<file path="config.mk">
export PLATFORM = asap7
export DESIGN_NAME = bus_arbiter
export DESIGN_NICKNAME = d
export VERILOG_FILES = /design/src/rtl/bus_arbiter_pkg.sv /design/src/rtl/arb_wait_cnt.sv /design/src/rtl/bus_arbiter.sv
export SDC_FILE = /design/constraint.sdc
export NUM_CORES = 1
export LEC_CHECK = 0
export BUFFER_PORTS_ARGS = -buffer_cell BUFx4_ASAP7_75t_R
export CORE_MARGIN = 1.2
export CORE_UTILIZATION = 40
export CORNER = TC
export DETAILED_ROUTE_END_ITERATION = 10
export HOLD_SLACK_MARGIN = 3.0
export PLACE_DENSITY = 0.73
export SLEW_MARGIN = 20
export SYNTH_ARGS = -nofsm -noshare
export SYNTH_HDL_FRONTEND = slang
export SYNTH_HIERARCHICAL = 1
export SYNTH_MINIMUM_KEEP_SIZE = 0
export SYNTH_SLANG_ARGS = --single-unit
</file>
<file path="constraint.sdc">
# times in ps, capacitances in fF
create_clock -name clk -period 540 [get_ports clk]
set_input_delay 0 -clock clk [delete_from_list [all_inputs] [get_ports clk]]
set_output_delay 0 -clock clk [all_outputs]
set_load 5 [all_outputs]
</file>
<file path="src/rtl/bus_arbiter_pkg.sv">
// ---------------------------------------------------------------------------
// bus_arbiter_pkg
// Shared definitions for the three-requester RAM bus arbiter: owner
// encodings, round-robin pointer encoding, default starvation threshold and
// the width of the per-DMA wait counters.
// ---------------------------------------------------------------------------
package bus_arbiter_pkg;

    // Current bus owner; the numeric values are visible on the owner port.
    typedef enum logic [1:0] {
        OWN_IDLE = 2'd0,
        OWN_CPU  = 2'd1,
        OWN_DMA0 = 2'd2,
        OWN_DMA1 = 2'd3
    } owner_t;

    // Round-robin pointer: names the DMA that gets the next tie.
    typedef enum logic {
        RR_DMA0 = 1'b0,
        RR_DMA1 = 1'b1
    } rr_t;

    // Cycles a DMA may wait before it is treated as starved (legal 1..15).
    localparam int unsigned DEFAULT_MAX_WAIT = 8;

    // Four bits hold any legal MAX_WAIT value.
    localparam int unsigned WAIT_W = 4;

endpackage

</file>
<file path="src/rtl/arb_wait_cnt.sv">
// ---------------------------------------------------------------------------
// arb_wait_cnt
// Per-DMA wait counter. Counts cycles during which the requester asks for the
// bus without holding it, saturates at MAX_WAIT and clears as soon as the
// request is withdrawn or the grant is held.
//
// Ports
//   clk      in   rising-edge clock
//   rst      in   asynchronous active-low reset
//   req      in   requester's bus request
//   gnt      in   requester's registered grant
//   starved  out  registered flag: counter sits at MAX_WAIT
// ---------------------------------------------------------------------------
module arb_wait_cnt
    import bus_arbiter_pkg::*;
#(
    parameter int unsigned MAX_WAIT = DEFAULT_MAX_WAIT
) (
    input  logic clk,
    input  logic rst,
    input  logic req,
    input  logic gnt,
    output logic starved
);

    localparam logic [WAIT_W-1:0] MAX_CNT = WAIT_W'(MAX_WAIT);
    localparam logic [WAIT_W-1:0] ONE_CNT = WAIT_W'(1);

    logic [WAIT_W-1:0] cnt_r;
    logic [WAIT_W-1:0] cnt_nxt_s;
    logic              starved_r;

    // Next counter value: clear, saturate or increment.
    always_comb begin
        cnt_nxt_s = cnt_r;
        if (!req || gnt) begin
            cnt_nxt_s = '0;
        end else if (cnt_r != MAX_CNT) begin
            cnt_nxt_s = cnt_r + ONE_CNT;
        end else begin
            cnt_nxt_s = cnt_r;
        end
    end

    // Counter and starvation flag registers; the flag tracks the counter so
    // it is valid in the same cycle the counter reaches MAX_WAIT.
    always_ff @(posedge clk or negedge rst) begin
        if (!rst) begin
            cnt_r     <= '0;
            starved_r <= 1'b0;
        end else begin
            cnt_r     <= cnt_nxt_s;
            starved_r <= (cnt_nxt_s == MAX_CNT);
        end
    end

    assign starved = starved_r;

endmodule

</file>
<file path="src/rtl/bus_arbiter.sv">
// ---------------------------------------------------------------------------
// bus_arbiter
// Arbitrates one RAM port between a CPU and two DMA engines. Ownership is
// non-preemptive; on release the bus is handed over at the same edge to the
// best remaining requester (starved DMA > cpu > non-starved DMA, DMA ties by
// round-robin). The owner's address, write data and write enable are muxed
// onto the RAM port; read data is not routed here.
//
// Ports
//   clk, rst                       clock, asynchronous active-low reset
//   cpu_req/dma0_req/dma1_req      bus requests (held for whole ownership)
//   cpu_gnt/dma0_gnt/dma1_gnt      registered one-hot grants
//   *_addr, *_w, *_w_en            requester address / write data / enable
//   ram_rw_addr, ram_w, ram_w_en   owner's signals, zero when idle
//   owner                          0 idle, 1 cpu, 2 dma0, 3 dma1
// ---------------------------------------------------------------------------
module bus_arbiter
    import bus_arbiter_pkg::*;
#(
    parameter int unsigned MAX_WAIT = DEFAULT_MAX_WAIT
) (
    input  logic       clk,
    input  logic       rst,
    input  logic       cpu_req,
    input  logic       dma0_req,
    input  logic       dma1_req,
    output logic       cpu_gnt,
    output logic       dma0_gnt,
    output logic       dma1_gnt,
    input  logic [7:0] cpu_addr,
    input  logic [7:0] dma0_addr,
    input  logic [7:0] dma1_addr,
    input  logic [7:0] cpu_w,
    input  logic [7:0] dma0_w,
    input  logic [7:0] dma1_w,
    input  logic       cpu_w_en,
    input  logic       dma0_w_en,
    input  logic       dma1_w_en,
    output logic [7:0] ram_rw_addr,
    output logic [7:0] ram_w,
    output logic       ram_w_en,
    output logic [1:0] owner
);

    owner_t owner_r;
    owner_t owner_nxt_s;
    owner_t winner_s;
    rr_t    rr_r;
    rr_t    rr_nxt_s;
    logic   cpu_gnt_r;
    logic   dma0_gnt_r;
    logic   dma1_gnt_r;
    logic   hold_s;
    logic   cpu_cand_s;
    logic   dma0_cand_s;
    logic   dma1_cand_s;
    logic   dma0_st_s;
    logic   dma1_st_s;
    logic   dma0_starved_s;
    logic   dma1_starved_s;

    arb_wait_cnt #(.MAX_WAIT(MAX_WAIT)) u_wait_dma0 (
        .clk     (clk),
        .rst     (rst),
        .req     (dma0_req),
        .gnt     (dma0_gnt_r),
        .starved (dma0_starved_s)
    );

    arb_wait_cnt #(.MAX_WAIT(MAX_WAIT)) u_wait_dma1 (
        .clk     (clk),
        .rst     (rst),
        .req     (dma1_req),
        .gnt     (dma1_gnt_r),
        .starved (dma1_starved_s)
    );

    // Candidate set and winner among requesters other than the current owner.
    // The starved flag is masked with req because it lags a dropped request
    // by one cycle.
    always_comb begin
        cpu_cand_s  = cpu_req  && (owner_r != OWN_CPU);
        dma0_cand_s = dma0_req && (owner_r != OWN_DMA0);
        dma1_cand_s = dma1_req && (owner_r != OWN_DMA1);
        dma0_st_s   = dma0_cand_s && dma0_starved_s;
        dma1_st_s   = dma1_cand_s && dma1_starved_s;
        winner_s    = OWN_IDLE;
        if (dma0_st_s && dma1_st_s) begin
            winner_s = (rr_r == RR_DMA0) ? OWN_DMA0 : OWN_DMA1;
        end else if (dma0_st_s) begin
            winner_s = OWN_DMA0;
        end else if (dma1_st_s) begin
            winner_s = OWN_DMA1;
        end else if (cpu_cand_s) begin
            winner_s = OWN_CPU;
        end else if (dma0_cand_s && dma1_cand_s) begin
            winner_s = (rr_r == RR_DMA0) ? OWN_DMA0 : OWN_DMA1;
        end else if (dma0_cand_s) begin
            winner_s = OWN_DMA0;
        end else if (dma1_cand_s) begin
            winner_s = OWN_DMA1;
        end else begin
            winner_s = OWN_IDLE;
        end
    end

    // Owner keeps the bus while its request stays high; otherwise hand over.
    always_comb begin
        hold_s = 1'b0;
        case (owner_r)
            OWN_CPU:  hold_s = cpu_req;
            OWN_DMA0: hold_s = dma0_req;
            OWN_DMA1: hold_s = dma1_req;
            default:  hold_s = 1'b0;
        endcase
        owner_nxt_s = hold_s ? owner_r : winner_s;
    end

    // Round-robin pointer moves to the other DMA whenever a DMA owns the bus.
    always_comb begin
        rr_nxt_s = rr_r;
        case (owner_nxt_s)
            OWN_DMA0: rr_nxt_s = RR_DMA1;
            OWN_DMA1: rr_nxt_s = RR_DMA0;
            default:  rr_nxt_s = rr_r;
        endcase
    end

    // Owner, grant and round-robin registers.
    always_ff @(posedge clk or negedge rst) begin
        if (!rst) begin
            owner_r    <= OWN_IDLE;
            rr_r       <= RR_DMA0;
            cpu_gnt_r  <= 1'b0;
            dma0_gnt_r <= 1'b0;
            dma1_gnt_r <= 1'b0;
        end else begin
            owner_r    <= owner_nxt_s;
            rr_r       <= rr_nxt_s;
            cpu_gnt_r  <= (owner_nxt_s == OWN_CPU);
            dma0_gnt_r <= (owner_nxt_s == OWN_DMA0);
            dma1_gnt_r <= (owner_nxt_s == OWN_DMA1);
        end
    end

    // RAM port mux driven by the registered owner, so a non-owner never
    // reaches the RAM and reset zeroes the port immediately.
    always_comb begin
        ram_rw_addr = 8'h00;
        ram_w       = 8'h00;
        ram_w_en    = 1'b0;
        case (owner_r)
            OWN_CPU: begin
                ram_rw_addr = cpu_addr;
                ram_w       = cpu_w;
                ram_w_en    = cpu_w_en;
            end
            OWN_DMA0: begin
                ram_rw_addr = dma0_addr;
                ram_w       = dma0_w;
                ram_w_en    = dma0_w_en;
            end
            OWN_DMA1: begin
                ram_rw_addr = dma1_addr;
                ram_w       = dma1_w;
                ram_w_en    = dma1_w_en;
            end
            default: begin
                ram_rw_addr = 8'h00;
                ram_w       = 8'h00;
                ram_w_en    = 1'b0;
            end
        endcase
    end

    assign cpu_gnt  = cpu_gnt_r;
    assign dma0_gnt = dma0_gnt_r;
    assign dma1_gnt = dma1_gnt_r;
    assign owner    = owner_r;

endmodule

</file>
Word level (Yosys, flattened, before mapping)
Cells that the tools add are included.
{ "word_totals": {"register_bits": 16, "input_bits": 56} }
{ "op_classes": {"muxes": 18, "reduce_logical": 12, "eq_ne": 13, "addsub": 2} }
{ "op_table": {"columns": ["op", "count"], "rows": [
  ["one-hot mux 8 bit (3 select lines)", 2],
  ["2-to-1 mux 2 bit", 8],
  ["2-to-1 mux 4 bit", 4],
  ["adder 4 x 1 -> 4 bit (second input constant)", 2],
  ["== test 2 bit (second input constant)", 4],
  ["== test 4 bit (second input constant)", 2],
  ["!= test 4 bit (second input constant)", 2],
  ["logical AND 1 bit", 7],
  ["one-hot mux 1 bit (3 select lines)", 2],
  ["== test 2 x 1 -> 1 bit (second input constant)", 2],
  ["!= test 2 bit (second input constant)", 2],
  ["zero test 1 bit", 2],
  ["logical OR 1 bit", 2],
  ["!= test 2 x 1 -> 1 bit (second input constant)", 1],
  ["one-hot mux 1 bit (2 select lines)", 1],
  ["nonzero test 2 bit", 1],
  ["2-to-1 mux 1 bit", 1]
]} }

Depth between registers and ports, before layout
Gate-level depths: netlist (run 1).
{ "logic_depth": {"depth_word": 12, "ltp_mapped": 7} }

Cells and area by module
The synthesis (run 1) kept the hierarchy.
{ "modules_own_cells": {"columns": ["module", "area_each_um2", "n_inst", "cells_each", "seq_area_each_um2"], "rows": [
  ["bus_arbiter", 12.043, 1, 103, 2.274],
  ["arb_wait_cnt (u_wait_dma1)", 3.397, 1, 22, 1.895],
  ["arb_wait_cnt (u_wait_dma0)", 3.383, 1, 22, 1.895]
]} }

Least setup slack after synthesis (run 1)
OpenSTA, ideal clock, no wires.
{ "synth_timing": {"kind": "register to register", "from": "reg owner_r[0] (netlist: owner[0])", "to": "reg dma1_gnt_r (netlist: dma1_gnt)", "setup_time_ps": 18.6, "path_stages_with_launch": 8, "period_less_slack_ps": 240.6, "required_time_ps": 521.4, "slack_ps": 299.4, "arrival_ps": 222.1, "path_cell_list": "DFFASRHQNx1 > BUFx6f > OA211x2 > AOI221x1 > OR4x1 > OA22x2 > INVx3 > AND2x4"} }
{ "synth_via": {"elab_chain_len": 11} }
{ "synth_lines": {"columns": ["item", "line_no", "text"], "rows": [
  ["from (decl)", "bus_arbiter.sv:45", "owner_t owner_r;"],
  ["from (signal assigned)", "bus_arbiter.sv:138", "owner_r <= owner_nxt_s;"],
  ["!= test 2 bit", "bus_arbiter.sv:84", "dma1_cand_s = dma1_req && (owner_r != OWN_DMA1);"],
  ["logical AND 1 bit", "bus_arbiter.sv:84", null],
  ["2-to-1 mux 2 bit", "bus_arbiter.sv:100", "end else if (dma1_cand_s) begin"],
  ["2-to-1 mux 2 bit", "bus_arbiter.sv:98", "end else if (dma0_cand_s) begin"],
  ["2-to-1 mux 2 bit", "bus_arbiter.sv:96", "end else if (dma0_cand_s && dma1_cand_s) begin"],
  ["2-to-1 mux 2 bit", "bus_arbiter.sv:94", "end else if (cpu_cand_s) begin"],
  ["2-to-1 mux 2 bit", "bus_arbiter.sv:92", "end else if (dma1_st_s) begin"],
  ["2-to-1 mux 2 bit", "bus_arbiter.sv:90", "end else if (dma0_st_s) begin"],
  ["2-to-1 mux 2 bit", "bus_arbiter.sv:88", "if (dma0_st_s && dma1_st_s) begin"],
  ["2-to-1 mux 2 bit (*)", "bus_arbiter.sv:116", "owner_nxt_s = hold_s ? owner_r : winner_s;"],
  ["via owner_nxt_s[0]", "bus_arbiter.sv:46", "owner_t owner_nxt_s;"],
  ["== test 2 bit (*)", "bus_arbiter.sv:142", "dma1_gnt_r <= (owner_nxt_s == OWN_DMA1);"],
  ["to (signal assigned)", "bus_arbiter.sv:142", null],
  ["to (decl)", "bus_arbiter.sv:52", "logic dma1_gnt_r;"]
]} }
Mark *: on every way through the listed nets, which the timed path passes. The rest lies on a longest branch.
A chain may end at the register's enable or synchronous reset.

Worst setup path in the final report (run 1)
{ "layout_timing": {"from": "reg owner_r[0] (netlist: owner[0])", "to": "out ram_rw_addr[5]"} }
{ "layout_via": {"elab_chain_len": 2} }
{ "layout_lines": {"columns": ["item", "line_no", "text"], "rows": [
  ["== test 2 bit / == test 2 x 1 -> 1 bit (equally long branches)", "bus_arbiter.sv:152", "case (owner_r)"],
  ["one-hot mux 8 bit (3 select lines) (*)", "bus_arbiter.sv:152", null],
  ["to (decl)", "bus_arbiter.sv:39", "output logic [7:0] ram_rw_addr,"]
]} }
Every way passes the cells marked *; elsewhere a longest branch is shown, timed or not.

==> results of run 1 <==
## power by group through the flow
stage	clock network (mW)	registers, mW	logic, mW
3_3_place_gp	0	0.0493	0.215
3_5_place_dp	0	0.0496	0.218
2_1_floorplan	0	0.0466	0.164
5_1_grt	0.0247	0.0495	0.227
6_report	0.0233	0.0486	0.217
4_1_cts	0.0236	0.0486	0.219
## state kept, by name, summed over array words and instances (netlist names)
register / cells
owner: 2
u_wait_dma1/starved: 1
u_wait_dma0/starved: 1
cpu_gnt: 1
rr_r: 1
u_wait_dma0/cnt_r: 4
u_wait_dma1/cnt_r: 4
dma1_gnt: 1
dma0_gnt: 1
## worst max path at each step
stage	from	to	depth (start not counted)
floorplan	owner[0]$_DFF_PN0_	dma1_gnt$_DFF_PN0_	7
global placement	owner[0]$_DFF_PN0_	dma1_gnt$_DFF_PN0_	7
detailed placement	owner[0]$_DFF_PN0_	dma1_gnt$_DFF_PN0_	7
CTS	owner[0]$_DFF_PN0_	ram_rw_addr[5]	5
global route	owner[0]$_DFF_PN0_	ram_rw_addr[2]	5
finish	owner[0]$_DFF_PN0_	ram_rw_addr[5]	5
## cell usage after synthesis
| cell | count |
|---|---|
| NAND3x2 | 1 |
| OA22x2 | 2 |
| OR4x1 | 1 |
| AOI221x1 | 1 |
| NOR2x1 | 5 |
| INVx1 | 12 |
| OAI21x1 | 5 |
| AND2x4 | 1 |
| NAND2x1 | 4 |
| AO21x1 | 19 |
| BUFx2 | 6 |
| XOR2x2 | 2 |
| OA21x2 | 5 |
| AOI211x1 | 1 |
| AND2x2 | 24 |
| INVx2 | 1 |
| AND3x1 | 7 |
| AND4x2 | 1 |
| OA211x2 | 3 |
| INVx3 | 1 |
| OR3x1 | 2 |
| DFFASRHQNx1 | 16 |
| BUFx6f | 2 |
| BUFx3 | 1 |
| AO22x1 | 17 |
| NOR3x1 | 1 |
| AND4x1 | 2 |
| TIEHIx1 | 3 |
| MAJx2 | 1 |
## cell type report
cell class / instances / area [µm²] / area share
Multi-Input combinational cell: 105 / 11.2 / 0.386
Timing Repair Buffer: 86 / 8.53 / 0.295
Sequential cell: 16 / 6.07 / 0.210
Tap cell: 48 / 1.40 / 0.0484
Tie cell: 16 / 0.700 / 0.0242
Inverter: 14 / 0.656 / 0.0227
Clock buffer: 4 / 0.394 / 0.0136
## metrics by stage
step	hold WS [ps]	setup WS (ps)
6_report	5.06	179
5_1_grt	4.66	160
4_1_cts	4.68	183
3_5_place_dp	7.88	212
3_3_place_gp	7.54	218
2_1_floorplan	-21.2	299
## worst min-delay path, stage by stage
cell and delay [ps]:
BUFx2 15, BUFx4 28, OAI21x1 12, NAND3x2 12
## timing repair
item                                    in CTS  in global routing
endpoints found under the setup margin       0                  0
endpoints found under the hold margin       20                  0
hold buffers                                 8                  0
## logic make-up after synthesis
family | synth area share
compound gates | 0.319
xor+xnor | 0.0170
simple gates | 0.249
other cells | 0.00697
flops | 0.322
buf+inv | 0.0782
fa+ha+maj | 0.00697
## layer usage
layer  share of wire  GRT usage
M2              0.41      0.170
M3              0.45      0.137
M4             0.081     0.0211
M5             0.062     0.0336
M6                 0          0
M7                 0          0
==> metrics.md, run 1 <==
| Metric | Value |
|---|---|
| Worst r2r src | owner[0]$_DFF_PN0_ |
| Post-route ant nets | 0 |
| Initial Utilization | 0.427 |
| Initial DRC count | 23 |
| Max Cap Viol | 0 |
| Setup crit start kind | register |
| Final instance count without filler cells | 289 |
| Max stage delay cell, worst path | INVx1 |
| Yosys top cell by area | DFFASRHQNx1 |
| Fillers | 252 |
| Cell Area, Synth | 18.8 µm² |
| CTS tree | done |
| TritonCTS Sinks | 16 |
| Placed insts | 277 |
| Synth Register Bits | 16 |
| Worst reg-to-reg setup slack | 200 ps |
| CP max FO | 27 |
| Crit-path cells | BUFx3, INVx1, AND2x2, AO22x1, BUFx4 |
| Most frequent cells in the layout | BUFx4, AND2x2, AO21x1, AO22x1 |
| Cell Rows | 24 |
| Num CTS Buffers | 3 |
| Final Util | 0.655 |
| GRT Total Usage | 0.0740 |
| Register area share after synthesis | 0.322 |
| H-tree depth | 1 |
| Drc violations | 0 |
| FMAX | 2770 MHz |
| Hpwl dp | 429 µm |
| Worst slew pin tran | 142 ps |
| Finished Cell Area | 28.9 µm² |
| Worst-Skew Late Latency | 45 ps |
| Vias per cell | 6.12 |
| Area share of the largest cell type after synthesis | 0.322 |
| First-pass GRT wire length | 823 µm |
| Final Setup Violations | 0 |
| Synthesized instance count | 147 |
| WL/cell | 1.79 µm |
| Hold Startpoint | dma1_req |
| Clock Tree Root | BUFx2 |
| Post-CTS Setup Repair Bufs | 0 |
| Hold path depth | 4 |
| Rel. slew slack | 0.556 |
| Crit Path Class | register to primary output |
| Final critical-path required period | 361 ps |
| Worst hold endpoint | owner[1]$_DFF_PN0_ |
| Core Region | 44.1 µm² |
| Clock Path Buffers | 2 |
| Setup TNS | 0 ps |
| Critical path's top delay family | buffers and inverters |
| Switching Share | 0.464 |
| Overflow after GRT | 0 |
| Flop pwr share | 0.168 |
| Worst min path class | input port to register |
| Routed length on M3 | 231 µm |
| CP required | 540 ps |
| Initial DRT Pass Iterations | 4 |
| Combinational Power Share | 0.752 |
| Max stage delay on crit path | 81 ps |
| Worst vdd ir | 1.72 mV |
| Crit. End Element | primary output |
| Post-CTS Resized | 0 |
| Nets | 298 |
| Pwr Total | 0.289 mW |
| M2 wire length | 209 µm |
| Worst r2r dst | dma1_gnt$_DFF_PN0_ |
| Largest net degree at the start of global routing | 28 |
| Ports | 78 |
| Power Dens Cells | 10,000 nW/µm² |
| I/O Buffers | 77 |
| Antenna diode count | 0 |
| Synth-to-Final Area Change | 53.5% |
| Crit path arrival time | 361 ps |
| Vias in the first global route | 1,722 |
| Full die area | 85.7 µm² |
| Fin crit share | 0.668 |
| Clk network pwr share | 0.081 |
| Worst Path Buf+Inv | 3 |
| Post-DP Area | 27.9 µm² |
| Hold Fails Final Rpt | 0 |
| Synth warnings | 34 |
| Layout cell share with drive strength beyond 1 | 0.548 |
| Net Sw Power | 0.134 mW |
| M4 wire len | 42 µm |
| Gpl congestion | 0.584 |
| Clock transition at the registers of the reported paths | 30 ps |
| Post-synthesis cell type count | 29 |
| RSZ-0062 raised after global routing | false |
| Post-synthesis average cell area | 0.128 µm² |
| Fin. max-slew vios | 0 |
| Commonest non-fill, non-tap cell in the layout | BUFx4 |
| WL final | 516 µm |
| Die Y | 9.26 µm |
| Depth of the worst register-to-register path | 7 |
| Die width | 9.26 µm |
| Status | finished, final reports clean |
| Pleak | 22.9 nW |
| Via count | 1,768 |
| Largest cells by area after synthesis | DFFASRHQNx1, AO22x1, AND2x2 |
| P_int | 0.155 mW |
| Clock Skew | 4.34 ps |
No activity file was read; power rests on OpenSTA's default activity.
==> inputs of run 2 (changes only) <==
--- a/config.mk
+++ b/config.mk
@@ -5,13 +5,14 @@
 export SDC_FILE = /design/constraint.sdc
 export NUM_CORES = 1
 export LEC_CHECK = 0
+export ABC_AREA = 1
 export BUFFER_PORTS_ARGS = -buffer_cell BUFx4_ASAP7_75t_R
 export CORE_MARGIN = 1.2
 export CORE_UTILIZATION = 40
 export CORNER = TC
 export DETAILED_ROUTE_END_ITERATION = 10
 export HOLD_SLACK_MARGIN = 3.0
-export PLACE_DENSITY = 0.73
+export PLACE_DENSITY = 0.75
 export SLEW_MARGIN = 20
 export SYNTH_ARGS = -nofsm -noshare
 export SYNTH_HDL_FRONTEND = slang
==> constraint.sdc (replaced) <==
# times in ps, capacitances in fF
create_clock -name clk -period 310 [get_ports clk]
set_input_delay 0 -clock clk [delete_from_list [all_inputs] [get_ports clk]]
set_output_delay 0 -clock clk [all_outputs]
set_load 5 [all_outputs]
==> metrics.md, run 2 <==
| Metric | Value |
|---|---|
| Status | finished, final reports clean (unchanged) |
| Die Y | 9.34 µm (was 9.26 µm) |
| Largest net degree at the start of global routing | 18 (was 28) |
| Cell Area, Synth | 19.3 µm² (was 18.8 µm²) |
| Fin crit share | 0.961 |
| Full die area | 87.3 µm² (was 85.7 µm²) |
| Nets | 308 (was 298) |
| Synthesized instance count | 152 (was 147) |
| WL/cell | 1.57 µm (was 1.79 µm) |
| Finished Cell Area | 30.0 µm² (was 28.9 µm²) |
| Initial DRT Pass Iterations | 4 (unchanged) |
| Register area share after synthesis | 0.315 (was 0.322) |
| Pwr Total | 0.559 mW (was 0.289 mW) |
| Crit path arrival time | 298 ps (was 361 ps) |
| Synth Register Bits | 16 (unchanged) |
| Via count | 1,663 (was 1,768) |
| Gpl congestion | 0.563 (was 0.584) |
| Post-synthesis cell type count | 22 (was 29) |
| Layout cell share with drive strength beyond 1 | 0.438 (was 0.548) |
| RSZ-0062 raised after global routing | false (unchanged) |
| Synth warnings | 34 (unchanged) |
| Crit Path Class | register to primary output (unchanged) |
| WL final | 473 µm (was 516 µm) |
| Clock Tree Root | BUFx2 (unchanged) |
| Initial DRC count | 35 (was 23) |
| Synth-to-Final Area Change | 55.4% (was 53.5%) |
| Area share of the largest cell type after synthesis | 0.315 (was 0.322) |
| Clock Path Buffers | 2 (unchanged) |
| Pleak | 23.0 nW (was 22.9 nW) |
| FMAX | 3360 MHz |
| Most frequent cell after synthesis | INVx1 (was AND2x2) |
| Worst-Skew Late Latency | 44 ps (was 45 ps) |
| Worst vdd ir | 3.57 mV (was 1.72 mV) |
| Main synth FF type | DFFASRHQNx1 (unchanged) |
| Drc violations | 0 (unchanged) |
| CP max FO | 17 (was 27) |
| Vias in the first global route | 1,535 (was 1,722) |
| Die width | 9.34 µm (was 9.26 µm) |
| Initial Utilization | 0.416 (was 0.427) |
| Post-DP Area | 28.9 µm² (was 27.9 µm²) |
| First-pass GRT wire length | 751 µm (was 823 µm) |
| Yosys top cell by area | DFFASRHQNx1 (unchanged) |
| Overflow after GRT | 0 (unchanged) |
| Setup crit start kind | register (unchanged) |
| Max Cap Viol | 0 (unchanged) |
| Cell Rows | 25 (was 24) |
| Setup TNS | 0 ps (unchanged) |
| Final critical-path required period | 298 ps |
| CP required | 310 ps (was 540 ps) |
| Most frequent cells in the layout | BUFx4, INVx1, NAND2x1, AO22x1, AO21x1 (was BUFx4, AND2x2, AO21x1, AO22x1) |
| Core Region | 46.3 µm² (was 44.1 µm²) |
| Largest cells by area after synthesis | DFFASRHQNx1, AO22x1, NAND2x1 (was DFFASRHQNx1, AO22x1, AND2x2) |
| Async set-reset flop share out of synthesis | 1.00 (unchanged) |
| Worst min path class | input port to register (unchanged) |
| Clock Skew | 3.80 ps (was 4.34 ps) |
| Post-route ant nets | 0 (unchanged) |
| Power Dens Cells | 18,700 nW/µm² (was 10,000 nW/µm²) |
| Post-synth top cells | INVx1, NAND2x1, AO21x1, AO22x1, DFFASRHQNx1 (was AND2x2, AO21x1, AO22x1) |
| Fin. max-slew vios | 0 (unchanged) |
| Crit. End Element | primary output (unchanged) |
| Post-synthesis average cell area | 0.127 µm² (was 0.128 µm²) |
| I/O Buffers | 77 (unchanged) |
| Hpwl dp | 406 µm (was 429 µm) |
| H-tree depth | 1 (unchanged) |
| Final Setup Violations | 0 (unchanged) |
| GRT Total Usage | 0.0671 (was 0.0740) |
| TritonCTS Sinks | 16 (unchanged) |
| Commonest non-fill, non-tap cell in the layout | BUFx4 (unchanged) |
| Vias per cell | 5.52 (was 6.12) |
| Ports | 78 (unchanged) |
| Rel. slew slack | 0.689 (was 0.556) |
| Clock transition at the registers of the reported paths | 28 ps (was 30 ps) |
| Antenna diode count | 0 (unchanged) |
| Hold Fails Final Rpt | 0 (unchanged) |
| Num CTS Buffers | 3 (unchanged) |
| Worst slew pin tran | 99.5 ps (was 142 ps) |
| CTS tree | done (unchanged) |
## run 2: cell count changes after synthesis, sizes merged, moves of 6 or more
cell,before,now
NAND2,4,21
AND2,25,2
NOR2,5,15
NAND3,1,7
AOI21,0,9
INV,14,29
## run 2: stage by stage
stage / util / hold slack, ps / std cells / setup slack [ps]
4_1_cts: 0.646 / 8.28 / 301 / 0.771
5_1_grt: 0.647 / 6.92 / 301 / 0.423
2_1_floorplan: - / -21.2 / 165 / 46.6
3_5_place_dp: 0.623 / 7.63 / 290 / 36.3
3_3_place_gp: 0.623 / 7.42 / 290 / 36.2
6_report: 0.647 / 8.10 / 301 / 12.1
## run 2: what timing repair did
item	in CTS	in global routing
hold buffers	5	0
gates resized for setup	1	1
setup endpoints to repair	17	16
setup buffers	2	0
hold endpoints to repair	20	0
## run 2: cell families (layout without fill, tap and decap cells)
logic type | count (synthesis) | after routing | synth area share
simple gates | 48 | 48 | 0.269
flops | 16 | 16 | 0.315
other cells | 3 | 16 | 0.00681
buf+inv | 33 | 119 | 0.109
compound gates | 52 | 52 | 0.301
## run 2: critical path, cell delays in order, from the launching register on
cell,delay [ps]
DFFASRHQNx1,101
NOR2x2,28
BUFx3,36
AO22x1,32
AO21x1,22
BUFx4,31
## run 2: area by class of cell
cell class / count / area [µm²]
tap: 50 / 1.46
inverter: 29 / 1.62
sequential: 16 / 6.07
fill: 283 / 16.3
clock buffer: 4 / 0.394
timing repair buffer: 86 / 8.63
multi-input combinational: 100 / 11.1
tie: 16 / 0.700
## run 2: layer usage
metal / global-route usage / wire (µm) / vias to the layer above / part of all wire
M4: 0.0256 / 69 / 21 / 0.15
M1: - / - / 680 / -
M6: 0 / 0 / 0 / 0
M7: 0 / 0 / - / 0
M5: 0.0267 / 21 / 0 / 0.044
M3: 0.106 / 178 / 118 / 0.38
M2: 0.173 / 204 / 844 / 0.43
## run 2: power breakdown
group / internal, mW / switching (mW)
Clock: 0.0207 / 0.0191
Combinational: 0.191 / 0.239
Sequential: 0.0685 / 0.0205
Total: 0.280 / 0.279
## run 2: path summary, 6_finish.rpt
check,start,end,slack (ps),cells after the start
max in group asynchronous,rst,owner[0]$_DFF_PN0_,279,4
min in group asynchronous,rst,u_wait_dma1/cnt_r[2]$_DFF_PN0_,9,4
worst max register to register,owner[1]$_DFF_PN0_,cpu_gnt$_DFF_PN0_,31,7
worst min register to register,rr_r$_DFFE_PN0P_,rr_r$_DFFE_PN0P_,82,3
worst max-delay path,owner[1]$_DFF_PN0_,ram_rw_addr[0],12,5
worst min-delay path,dma1_req,u_wait_dma1/cnt_r[0]$_DFF_PN0_,8,4
==> inputs of run 3 (changes only) <==
--- a/config.mk
+++ b/config.mk
@@ -7,11 +7,11 @@
 export LEC_CHECK = 0
 export ABC_AREA = 1
 export BUFFER_PORTS_ARGS = -buffer_cell BUFx4_ASAP7_75t_R
-export CORE_MARGIN = 1.2
 export CORE_UTILIZATION = 40
 export CORNER = TC
+export CTS_BUF_LIST = BUFx4_ASAP7_75t_R
 export DETAILED_ROUTE_END_ITERATION = 10
-export HOLD_SLACK_MARGIN = 3.0
+export HOLD_SLACK_MARGIN = 2.0
 export PLACE_DENSITY = 0.75
 export SLEW_MARGIN = 20
 export SYNTH_ARGS = -nofsm -noshare
==> metrics.md, run 3 (synthesis results as in run 2) <==
| Metric | Value |
|---|---|
| Worst vdd ir | 3.73 mV (was 3.57 mV) |
| Core Region | 46.7 µm² (was 46.3 µm²) |
| Antenna diode count | 0 (unchanged) |
| Worst-Skew Late Latency | 49 ps (was 44 ps) |
| Crit. End Element | primary output (unchanged) |
| Worst slew pin tran | 99.1 ps (was 99.5 ps) |
| CTS tree | done (unchanged) |
| Cell Rows | 25 (unchanged) |
| Nets | 308 (unchanged) |
| H-tree depth | 1 (unchanged) |
| Clock Path Buffers | 2 (unchanged) |
| Largest net degree at the start of global routing | 18 (unchanged) |
| WL/cell | 1.56 µm (was 1.57 µm) |
| Overflow after GRT | 0 (unchanged) |
| RSZ-0062 raised after global routing | false (unchanged) |
| Clock Skew | 1.88 ps (was 3.80 ps) |
| Power Dens Cells | 18,600 nW/µm² (was 18,700 nW/µm²) |
| Dpl ws | 36.6 ps (was 36.3 ps) |
| Num CTS Buffers | 3 (unchanged) |
| Hpwl dp | 398 µm (was 406 µm) |
| Multi-input gate area | 11.1 µm² (unchanged) |
| Max stage delay cell, worst path | DFFASRHQNx1 (unchanged) |
| Hold Fails Final Rpt | 0 (unchanged) |
| Crit path arrival time | 297 ps (was 298 ps) |
| Max stage delay on crit path | 99 ps (was 101 ps) |
| Full die area | 79.9 µm² (was 87.3 µm²) |
| Crit Path Class | register to primary output (unchanged) |
| Setup TNS | 0 ps (unchanged) |
| CP max FO | 17 (unchanged) |
| GR Layer Usage M3 | 0.132 (was 0.106) |
| Ports | 78 (unchanged) |
| Via count | 1,697 (was 1,663) |
| CP required | 310 ps (about the same) |
| Initial DRT Pass Iterations | 2 (was 4) |
| Setup crit start kind | register (unchanged) |
| Post-route ant nets | 0 (unchanged) |
| Synth-to-Final Area Change | 55.0% (was 55.4%) |
| FF+latch area | 6.07 µm² (unchanged) |
| Max Cap Viol | 0 (unchanged) |
| TritonCTS Sinks | 16 (unchanged) |
| Final critical-path required period | 297 ps (was 298 ps) |
| GRT M2 Usage | 0.170 (was 0.173) |
| Fin crit share | 0.959 (was 0.961) |
| I/O Buffers | 77 (unchanged) |
| Initial DRC count | 30 (was 35) |
| Pleak | 22.9 nW (was 23.0 nW) |
| PnR worst setup slack | 12.8 ps (was 12.1 ps) |
| Die Y | 8.94 µm (was 9.34 µm) |
| Pwr Total | 0.555 mW (was 0.559 mW) |
| Commonest non-fill, non-tap cell in the layout | BUFx4 (unchanged) |
| Gpl congestion | 0.530 (was 0.563) |
| GR M4 Demand/Resource | 0.0346 (was 0.0256) |
| Rel. slew slack | 0.690 (was 0.689) |
| Vias per cell | 5.66 (was 5.52) |
| Fin. max-slew vios | 0 (unchanged) |
| Most frequent cells in the layout | BUFx4, INVx1, NAND2x1, AO22x1, AO21x1 (unchanged) |
| Gr busiest metal | M2 (unchanged) |
| Layout cell share with drive strength beyond 1 | 0.436 (was 0.438) |
| Initial Utilization | 0.413 (was 0.416) |
| Status | finished, final reports clean (unchanged) |
| GRT Total Usage | 0.0735 (was 0.0671) |
| WL final | 467 µm (was 473 µm) |
| Drc violations | 0 (unchanged) |
| First-pass GRT wire length | 752 µm (was 751 µm) |
| Final Setup Violations | 0 (unchanged) |
| Clock Tree Root | BUFx4 (was BUFx2) |
| Fillers | 262 (was 283) |
| FMAX | 3360 MHz (about the same) |
| Crit-path cells | NOR2x2, BUFx3, AO22x1, AO21x1, BUFx4 (unchanged) |
| Worst min path class | input port to asynchronous set/reset pin (was input port to register) |
| Vias in the first global route | 1,619 (was 1,535) |
| Clock transition at the registers of the reported paths | 18 ps (was 28 ps) |
| Die width | 8.94 µm (was 9.34 µm) |
==> run 3: what timing repair did <==
item | CTS | global route
endpoints found under the setup margin | 17 | 0
setup buffers | 2 | 0
resized for setup | 2 | 0
endpoints found under the hold margin | 20 | 0
hold buffers | 5 | 0
==> run 3: final timing paths <==
path                       slack, ps  cells past startpoint                             end                      startpoint
min in group clk                   7                      4  u_wait_dma1/cnt_r[0]$_DFF_PN0_                        dma1_req
setup reg to reg                  31                      7               cpu_gnt$_DFF_PN0_              owner[1]$_DFF_PN0_
max in group asynchronous        284                      4  u_wait_dma1/cnt_r[1]$_DFF_PN0_                             rst
hold reg to reg                   84                      2  u_wait_dma0/cnt_r[0]$_DFF_PN0_  u_wait_dma0/cnt_r[3]$_DFF_PN0_
setup / recovery                  13                      5                  ram_rw_addr[0]              owner[1]$_DFF_PN0_
hold / removal                     6                      4  u_wait_dma1/cnt_r[2]$_DFF_PN0_                             rst
==> run 3: layout make-up <==
cell class / count / share of cell area
clock buffers: 3 / 0.0102
repair buffers: 86 / 0.289
inverters: 29 / 0.0542
well taps: 50 / 0.0488
flip-flops and latches: 16 / 0.203
multi-input cells: 100 / 0.371
tie cells: 16 / 0.0234
==> run 3: per-layer routing <==
layer	routed length (µm)	up-vias
M7	0	-
M6	0	0
M5	22	0
M4	85	21
M3	183	119
M2	176	878
M1	-	679
==> run 3: where the power goes <==
| group | internal (mW) | switching [mW] |
|---|---|---|
| logic | 0.191 | 0.240 |
| registers | 0.0688 | 0.0205 |
| clock network | 0.0175 | 0.0171 |
| total | 0.277 | 0.278 |
==> run 3: worst max-delay path: cells and delay by family, from the launching register on <==
family | cells | cell delay, ps
buf+inv | 2 | 66
flops | 1 | 99
compound gates | 2 | 53
simple gates | 1 | 27
==> run 3: through the flow <==
| stage | instances | utilization | instance area, µm² | hold WS (ps) |
|---|---|---|---|---|
| global route | 300 | 0.640 | 29.9 | 7.13 |
| detailed placement | 290 | 0.618 | 28.9 | 7.16 |
| finish | 300 | 0.640 | 29.9 | 6.34 |
| global placement | 290 | 0.618 | 28.9 | 7.31 |
| CTS | 300 | 0.640 | 29.9 | 6.00 |
| floorplan | 165 | - | 19.8 | -21.2 |
